## src/rtl/serial_addsub_pkg.sv

```systemverilog
// Shared types and constants for the bit-serial adder/subtractor.
// Holds the FSM state encoding and the default datapath width.
package serial_addsub_pkg;

    localparam int WIDTH_DEF = 8;

    typedef enum logic [1:0] {
        IDLE = 2'd0,
        RUN  = 2'd1,
        DONE = 2'd2
    } state_t;

    function automatic int cnt_width(input int w);
        return (w > 1) ? $clog2(w) : 1;
    endfunction

endpackage

```

## src/rtl/serial_addsub_full_adder.sv

```systemverilog
// One-bit full adder cell shared by every serial step.
// Purely combinational.
module full_adder (
    input  logic a,
    input  logic b,
    input  logic cin,
    output logic s,
    output logic cout
);

    assign s    = a ^ b ^ cin;
    assign cout = (a & b) | (cin & (a ^ b));

endmodule

```

## src/rtl/serial_addsub.sv

```systemverilog
// Bit-serial adder/subtractor: one bit per clock through a single cell.
// Results are published only in DONE so sum never shows partial shifts.
module serial_addsub
    import serial_addsub_pkg::*;
#(
    parameter int WIDTH = WIDTH_DEF
) (
    input  logic             clk,
    input  logic             rst,
    input  logic             start,
    input  logic [WIDTH-1:0] a,
    input  logic [WIDTH-1:0] b_in,
    input  logic             sub,
    output logic             busy,
    output logic             done,
    output logic [WIDTH-1:0] sum,
    output logic             cout,
    output logic             ovf,
    output logic             zero
);

    localparam int CW = cnt_width(WIDTH);
    localparam logic [CW-1:0] LAST = CW'(WIDTH - 1);

    state_t           state;
    logic [WIDTH-1:0] a_sr;
    logic [WIDTH-1:0] b_sr;
    logic [WIDTH-1:0] res_sr;
    logic [CW-1:0]    cnt;
    logic             carry;
    logic             c_msb;
    logic             fa_s;
    logic             fa_c;

    full_adder u_fa (
        .a    (a_sr[0]),
        .b    (b_sr[0]),
        .cin  (carry),
        .s    (fa_s),
        .cout (fa_c)
    );

    always_ff @(posedge clk or posedge rst) begin
        if (rst) begin
            state  <= IDLE;
            a_sr   <= '0;
            b_sr   <= '0;
            res_sr <= '0;
            cnt    <= '0;
            carry  <= 1'b0;
            c_msb  <= 1'b0;
            busy   <= 1'b0;
            done   <= 1'b0;
            sum    <= '0;
            cout   <= 1'b0;
            ovf    <= 1'b0;
            zero   <= 1'b1;
        end else begin
            done <= 1'b0;
            unique case (state)
                IDLE: begin
                    if (start) begin
                        a_sr  <= a;
                        b_sr  <= b_in;
                        carry <= sub;
                        cnt   <= '0;
                        busy  <= 1'b1;
                        state <= RUN;
                    end
                end
                RUN: begin
                    a_sr   <= a_sr >> 1;
                    b_sr   <= b_sr >> 1;
                    res_sr <= {fa_s, res_sr[WIDTH-1:1]};
                    carry  <= fa_c;
                    cnt    <= cnt + CW'(1);
                    if (cnt == LAST) begin
                        // carry entering the MSB cell, needed for overflow
                        c_msb <= carry;
                        state <= DONE;
                    end
                end
                DONE: begin
                    sum   <= res_sr;
                    cout  <= carry;
                    ovf   <= c_msb ^ carry;
                    zero  <= (res_sr == '0);
                    done  <= 1'b1;
                    busy  <= 1'b0;
                    state <= IDLE;
                end
                default: state <= IDLE;
            endcase
        end
    end

endmodule

```

## config.mk

```make
export PLATFORM = ihp-sg13g2
export DESIGN_NAME = serial_addsub
export DESIGN_NICKNAME = d
export VERILOG_FILES = /design/src/rtl/serial_addsub_pkg.sv /design/src/rtl/serial_addsub_full_adder.sv /design/src/rtl/serial_addsub.sv
export SDC_FILE = /design/constraint.sdc
export NUM_CORES = 1
export LEC_CHECK = 0
export BUFFER_PORTS_ARGS = -buffer_cell sg13g2_buf_1
export CORE_UTILIZATION = 41
export DETAILED_ROUTE_END_ITERATION = 10
export GPL_TIMING_DRIVEN = 0
export PLACE_DENSITY = 0.71
export SLEW_MARGIN = 10
export SYNTH_ARGS = -nofsm -noshare
export SYNTH_HDL_FRONTEND = slang
export SYNTH_SLANG_ARGS = --single-unit
```

## constraint.sdc

```tcl
create_clock -name clk -period 1.42 [get_ports clk]
set_input_delay 0.213 -clock clk [delete_from_list [all_inputs] [get_ports clk]]
set_output_delay 0.213 -clock clk [all_outputs]
set_load 0.01 [all_outputs]
```

## Yosys cells after proc, flatten, opt, wreduce, memory -nomap -nowiden

Cells that the tools add are included.

- Output and inout port bits: 13
- Register bits after elaboration: 44

- Multiplexer cells: 14
- Bitwise logic cells: 6
- Reductions and logical operators: 8
- Equality and inequality tests: 5
- Add/sub/neg operators: 1

Operators with widths:

| cell | count |
|---|---|
| $pmux 8 s2 | 2 |
| $mux 8 | 2 |
| $logic_not 8->1 | 1 |
| $reduce_and 2->1 | 4 |
| $pmux 3 s2 | 1 |
| $mux 2 | 2 |
| $ne 2x2->1 const B | 2 |
| $pmux 1 s2 | 2 |
| $pmux 2 s2 | 1 |
| $reduce_bool 2->1 | 2 |
| $add 3x1->3 const B | 1 |
| $eq 3x3->1 const B | 1 |
| $mux 1 | 3 |
| $mux 3 | 1 |
| $xor 1x1->1 | 3 |
| $and 1x1->1 | 2 |
| $eq 2x1->1 const B | 1 |
| $eq 2x2->1 const B | 1 |
| $logic_not 2->1 | 1 |
| $or 1x1->1 | 1 |

## Longest topological paths before layout

Gate-level depths: netlist of the first run.

- Depth in word-level cells: 4
- Gate-level depth with buffers: 5
- Gate-level depth less buffers: 3

## Cells and area by module

A second synthesis of the first run with hierarchy kept.

- Cells, all modules: 142
- Area, all modules: 3672.3 um^2

By module, submodules not included:

| module | seq. area each (um^2) | times used | cells an instance | area each (um^2) |
|---|---|---|---|---|
| serial_addsub | 2155.5 | 1 | 137 | 3619.7 |
| full_adder | 0.0 | 1 | 5 | 52.6 |

## Worst setup path before layout of the first run

Ideal clock, no wire load.

- Path type: register to register
- From: register state[0]
- To: register carry
- Data arrival time: 0.696 ns
- Setup slack: 0.586 ns
- Cell stages (with the launch flop): 6
- Library setup time: 0.138 ns
- Buffers on the path: 2
- Period minus slack after synthesis: 0.834 ns
- Path through: dfrbpq_1 > nor2_2 > or2_1 > buf_8 > buf_16 > a221oi_1

- Longest elaborated chain between the ends: 3

RTL lines:

| what | RTL line | text |
|---|---|---|
| start: declaration | serial_addsub.sv:25 | `state_t state;` |
| start signal: assignment | serial_addsub.sv:45 | `state <= IDLE;` |
| start signal: assignment | serial_addsub.sv:68 | `state <= RUN;` |
| start signal: assignment | serial_addsub.sv:80 | `state <= DONE;` |
| $eq 2x1->1 or $logic_not 2->1 (tied branches) | serial_addsub.sv:60 | `unique case (state)` |
| $reduce_bool 2->1 (no source line) or $ne 2x2->1 (tied branches) | -- |  |
| $reduce_and 2->1 (no source line) | -- |  |
| end signal: assignment | serial_addsub.sv:65 | `carry <= sub;` |
| end: declaration | serial_addsub.sv:30 | `logic carry;` |

Several ways; a longest one is shown, not always the timed one.
A chain may end at the register's enable or synchronous reset.

## Worst setup path in the final report of the first run

- From: register state[1]
- To: register a_sr[2]

- Longest elaborated chain between the ends: 3

RTL lines:

| what | RTL line | text |
|---|---|---|
| $eq 2x1->1 or $logic_not 2->1 (tied branches) | serial_addsub.sv:60 |  |
| $reduce_bool 2->1 (no source line) or $ne 2x2->1 (tied branches) | -- |  |
| $reduce_and 2->1 (no source line) | -- |  |
| end signal: assignment | serial_addsub.sv:72 | `a_sr <= a_sr >> 1;` |
| end: declaration | serial_addsub.sv:26 | `logic [WIDTH-1:0] a_sr;` |

Several ways; a longest one is shown, not always the timed one.

==> qor.csv, run 1 <==
metric;value;unit
status;completed;
vias in the first global route;1380;
PwrDens;1094;nW/um^2
Syn Nets;165;
Tmin final;1.301;ns
final worst-path cycle share;0.9159;
Die Y;129.8;um
DRC viols;0;
fin nets;221;
FF-to-FF setup slack;0.12;ns
Fin. Hold Viols;0;
Final GP Congestion;0.4813;
Routed Antenna Nets;0;
switch share;0.2171;
antenna violations before repair;0;
Syn-to-layout area delta;13.25;%
starting density of the core;0.4315;
Worst Path Arrival;1.41;ns
Metal4 wire len;159;um
Via density;6.113;
DP HPWL;4.553;mm
synthesis-stage register bit count;44;
TritonCTS clock tree;done;
drt pass-1 iters;4;
Max Clk Rate;0.7689;GHz
Slew @ Worst Pin;0.2397;ns
setup TNS;0;ns
Combinational Power Share;0.307;
DRC marker count from the first detailed-route iteration;48;
CP Launch Type;register;
Pleak;297.0;nW
crit-path leading delay family;buffers and inverters;
most frequent CP cell;buf_8;
Slew Viols, Final;0;
die footprint;16840;sq um
Yosys cell types;25;
total CTS buffers;9;
CTS root buf;buf_4;
Hold Path Origin;sub;
CORE AREA;8535;sq um
unrepaired setup endpoints after global routing;no;
Clock Path Buffers;2;
DP Worst Slack;-0.1231;ns
wire per inst;28.85;um
FILL cells;487;
most common cell after layout, fill and taps aside;dfrbpq_1;
Worst setup EP type;register;
Die W;129.8;um
GRT Util Overall;0.05144;
Critical R2R Capture;a_sr[2];
reg2reg start;state[1];
Skew-Pair Late Insertion Delay;0.23;ns
most frequent cells in the layout;dfrbpq_1, mux2_1, buf_1;
Hold/Removal Path Class;in -> reg;
CTS Sinks;44;
num rows;24;
PortBufs;32;
hold path cells;3;
Hold Path Sink;carry;
crit-path cells;buf_8 > buf_1 > or2_1 > buf_8 > buf_4 > buf_16 > buf_2 > mux2_1;
Worst Clk Skew;0.005124;ns
Slew Limit Headroom;0.9044;
share of cells above drive strength 1;0.1281;
Psw;0.9909;mW
Worst Path Max Fanout;8;
Bufs and invs on worst path;6;
IO Count;33;
part of the power in registers;0.582;
H-Tree Depth;3;
cells after synthesis;145;
Max VDD drop;8.309;mV
number of max-cap violations;0;
Post-Place Cell Area;4010;sq um
final instance area;4171;sq um
n_taps;0;
first-pass GRT wire length;9.468;mm
Antenna Diode Count;0;
global route overflow;0;
final setup margin;0.1194;ns
post-synthesis instance area;3683;sq um
WL Metal3;2.375;mm
# setup viols final;0;
post-synthesis sequential area ratio;0.5852;
vias after detailed routing;1241;
post-cts hold buffer count;0;
Int Power;3.574;mW
Syn Area/Cell;25.40;sq um
clock share of power;0.111;
R2R cell count;8;
Metal2 wire length;3.321;mm
WS Path Type;reg -> reg;
largest net degree at the start of global routing;9;
CP max-delay cell;dfrbpq_1;
WL final;5.857;mm
worst stage delay on the critical path;0.21;ns
Crit path required time;1.53;ns
max-fanout violation count;0;
synth warn;1;
Clock transition at path regs;0.05;ns
## layout make-up
| class | count | area (sq um) | share of cell area |
|---|---|---|---|
| plain buffers | 7 | 221.4 | 0.05307 |
| clock buffers | 9 | 130.6 | 0.03132 |
| clock inverters | 4 | 21.77 | 0.005220 |
| inverters | 9 | 50.80 | 0.01218 |
| multi-input cells | 85 | 1256 | 0.3010 |
| flip-flops and latches | 44 | 2156 | 0.5167 |
| repair buffers | 45 | 335.7 | 0.08047 |
## what timing repair did
item                                    4_1_cts  5_1_grt
gates resized for setup                       2        1
endpoints found under the setup margin        7        3
setup buffers                                 0        0
## kinds of logic after synthesis
family | count (synthesis) | share of synthesized area
muxes | 47 | 0.2335
buffers and inverters | 16 | 0.07389
and+or+nand+nor | 19 | 0.05074
DFF | 44 | 0.5852
xor gates and xnor gates | 3 | 0.01182
AOI/OAI and AO/OA | 16 | 0.04483
## Yosys cell counts
cell      count  area (sq um)
a21o_1        4         50.80
a21oi_1       2         18.14
a221oi_1      1         14.52
and2_1        1         9.072
buf_16        3         136.1
buf_4         1         14.52
buf_8         3         70.76
dfrbpq_1     44          2156
inv_1         8         43.55
inv_2         1         7.258
mux2_1       43         780.2
mux2_2        4         79.83
nand2_1       3         21.77
nand2b_1      3         27.22
nand2b_2      1         14.52
nand3b_1      1         12.70
nor2_1        2         14.52
nor2_2        1         10.89
nor3_1        2         18.14
nor3_2        1         16.33
nor4_1        3         32.66
o21ai_1       9         81.65
or2_1         1         9.072
xnor2_1       2         29.03
xor2_1        1         14.52
## worst max path at each step
| stage | startpoint | endpoint | slack (ns) | depth (start not counted) |
|---|---|---|---|---|
| final | state[1] | a_sr[2] | 0.12 | 8 |
| after global routing | state[1] | a_sr[2] | 0.03 | 8 |
| after CTS | state[1] | a_sr[2] | 0.06 | 8 |
| after detailed placement | state[1] | a_sr[2] | -0.12 | 8 |
| after global placement | rst | cnt[1] | -0.06 | 2 |
| after floorplan | rst | a_sr[0] | 0.23 | 1 |
## power by group through the flow
stage | Sequential, mW | Clock [mW] | Combinational (mW)
floorplan | 2.63 | 0 | 1.12
global placement | 2.66 | 0 | 1.32
detailed placement | 2.69 | 0 | 1.40
CTS | 2.67 | 0.523 | 1.42
global route | 2.71 | 0.568 | 1.52
finish | 2.66 | 0.508 | 1.40
## sequential cells by signal, indices dropped and copies added, names as in the netlist
register  count
a_sr          8
b_sr          8
busy          1
c_msb         1
carry         1
cnt           3
cout          1
done          1
ovf           1
res_sr        8
state         2
sum           8
zero          1
## per-layer routing
| layer | global-route usage | share of wire |
|---|---|---|
| Metal2 | 0.1432 | 0.57 |
| Metal3 | 0.07087 | 0.41 |
| Metal4 | 0.001377 | 0.027 |
| Metal5 | 0 | 0 |
## per-stage QoR
stage                       util  total power [mW]  cells  hold WS (ns)
after floorplan                -             3.753    145        0.2696
after global placement    0.4588             3.983    177        0.2765
after detailed placement  0.4698             4.092    190        0.2862
after CTS                 0.4881             4.610    203        0.1806
after global routing      0.4887             4.804    203        0.1836
final                     0.4887             4.565    203        0.1952
## worst reg2reg max path, stage by stage, from the launching register on
cell and delay (ns):
dfrbpq_1 0.21, buf_8 0.09, buf_1 0.14, or2_1 0.14
buf_8 0.08, buf_4 0.13, buf_16 0.09, buf_2 0.12
mux2_1 0.19
(Power assumes the default switching activity.)
==> inputs of run 2 (changes only) <==
ABC_AREA = 1   (was default)
==> run 2 against run 1 <==
- synthesized cell count rose by 45%
- sequential power down 3%
- clock-buffer cell count stayed put
- utilization down 0.66 points
- combinational power down 25%
- worst setup slack better by 0.10 ns
- worst hold slack got worse by 0.049 ns
- synthesized area decreased by 4.9%
- non-clock buffer count up 4
- critical path depth unchanged
- first-iteration DRC count increased by 100%
- power fell by 8.8%
==> qor.csv, run 2 <==
metric;value;unit
max-fanout violation count;0;
Fin. Hold Viols;0;
Slew @ Worst Pin;0.2288;ns
Antenna Diode Count;0;
Syn Nets;230;
H-Tree Depth;3;
Top FF cell, synth;dfrbpq_1;
WL final;5.956;mm
Slew Limit Headroom;0.9088;
post-synthesis instance area;3502;sq um
Final GP Congestion;0.4888;
Yosys cell types;16;
wire per inst;21.90;um
CTS Sinks;44;
most common cell after layout, fill and taps aside;buf_1;
reg2reg start;state[1];
Crit path required time;1.53;ns
worst setup path start;state[1];
Via density;5.482;
TritonCTS clock tree;done;
vias in the first global route;1583;
Hold Path Origin;a[7];
share of cells above drive strength 1;0.07353;
Pleak;283.4;nW
FF-to-FF setup slack;0.22;ns
Worst Path Arrival;1.30;ns
WS Path Type;reg -> reg;
CORE AREA;8317;sq um
DRC marker count from the first detailed-route iteration;98;
GRT Metal3 Usage;0.09657;
post-cts hold buffer count;0;
antenna violations before repair;0;
final worst-path cycle share;0.8429;
Worst Path Max Fanout;8;
starting density of the core;0.4210;
placed cells;259;
post-cts repair resize count;0;
synthesis-stage register bit count;44;
final setup margin;0.2231;ns
Clock transition at path regs;0.05;ns
Skew-Pair Late Insertion Delay;0.23;ns
num rows;24;
# setup viols final;0;
Worst setup EP type;register;
DRC viols;0;
most instantiated library cell after synthesis;nand2_1;
die footprint;16230;sq um
Syn Area/Cell;16.68;sq um
Worst Clk Skew;0.007905;ns
top post-synthesis cells by count;nand2_1, dfrbpq_1, o21ai_1, inv_1;
total CTS buffers;9;
Hold/Removal Path Class;in -> reg;
Max Clk Rate;0.8355;GHz
GRT Metal2 Usage;0.1315;
DP Worst Slack;0.1961;ns
Critical R2R Capture;a_sr[2];
DP HPWL;4.569;mm
Die Y;127.4;um
final instance area;4010;sq um
Final Non-Filler Cells;272;
CTS root buf;buf_4;
global route overflow;0;
cells after synthesis;210;
CP max-delay cell;dfrbpq_1;
post-synth top area cell;dfrbpq_1;
Clock Path Buffers;2;
crit-path leading delay family;buffers and inverters;
Post-Place Cell Area;3857;sq um
most frequent cells in the layout;buf_1, nand2_1, dfrbpq_1;
top cell type's share of synthesized area;0.6155;
fin nets;290;
crit-path cells;inv_2 > nand2_2 > nand2_2 > buf_1 > buf_8 > buf_1 > nor2_1 > a21oi_1;
Die W;127.4;um
Area contributors post-synth;dfrbpq_1, o21ai_1, nand2_1, a21oi_1, nor2_1;
post-CTS setup buffer count;0;
CP Launch Type;register;
synth warn;1;
PwrDens;1039;nW/um^2
CP Depth;8;
IO Count;33;
grt Metal4 use;0;
first-pass GRT wire length;9.720;mm
status;completed;
vias after detailed routing;1491;
end point of the critical path;a_sr[2];
Syn-to-layout area delta;14.51;%
Routed Antenna Nets;0;
post-synthesis sequential area ratio;0.6155;
PortBufs;32;
Max VDD drop;8.627;mV
Bufs and invs on worst path;4;
n_taps;0;
drt pass-1 iters;4;
R2R cell count;8;
worst stage delay on the critical path;0.21;ns
GRT Util Overall;0.05608;
most used routing layer;Metal2;
unrepaired setup endpoints after global routing;no;
largest net degree at the start of global routing;9;
Tmin final;1.197;ns
Slew Viols, Final;0;
number of max-cap violations;0;
run 2: logic make-up after synthesis:
kind of cell    after synthesis  synth area share
compound gates               57            0.1477
xor+xnor                      1          0.004145
buf+inv                      31           0.06425
flops                        44            0.6155
simple gates                 77            0.1684
run 2: how the worst min path moves through the flow:
stage,endpoint,slack [ns],depth (start not counted)
after floorplan,res_sr[1],0.27,2
after global placement,sum[6],0.28,2
after detailed placement,sum[7],0.28,2
after CTS,a_sr[7],0.14,3
after global routing,b_sr[7],0.13,3
final,a_sr[7],0.15,3
run 2: tightest hold or removal path, delay by kind of cell:
family                 cells  cell delay [ns]
AO/OA/AOI/OAI              1             0.05
buffers and inverters      2             0.08
run 2: through the flow:
stage | TNS (ns) | hold slack (ns) | util | power [mW]
final | 0 | 0.1464 | 0.4821 | 4.165
after global routing | 0 | 0.1307 | 0.4821 | 4.430
after CTS | 0 | 0.1386 | 0.4821 | 4.202
after detailed placement | 0 | 0.2796 | 0.4638 | 3.681
after global placement | -4.745 | 0.2762 | 0.4490 | 3.590
after floorplan | 0 | 0.2679 | - | 3.315
run 2: area by class of cell:
| class | instances | area, sq um |
|---|---|---|
| clock inverter | 4 | 21.77 |
| inverter | 24 | 137.9 |
| multi-input combinational | 135 | 1121 |
| timing repair buffer | 49 | 355.6 |
| clock buffer | 9 | 130.6 |
| buffer | 7 | 87.09 |
| fill | 511 | 4307 |
| sequential | 44 | 2156 |
run 2: power by group:
part,internal (mW),switching [mW]
clock network,0.241,0.280
registers,2.41,0.178
logic,0.420,0.633
total,3.07,1.09
run 2: per-layer routing:
layer / part of all wire / wire length [um]
Metal5: 0 / 0
Metal4: 0.0030 / 18
Metal3: 0.48 / 2870
Metal2: 0.52 / 3068
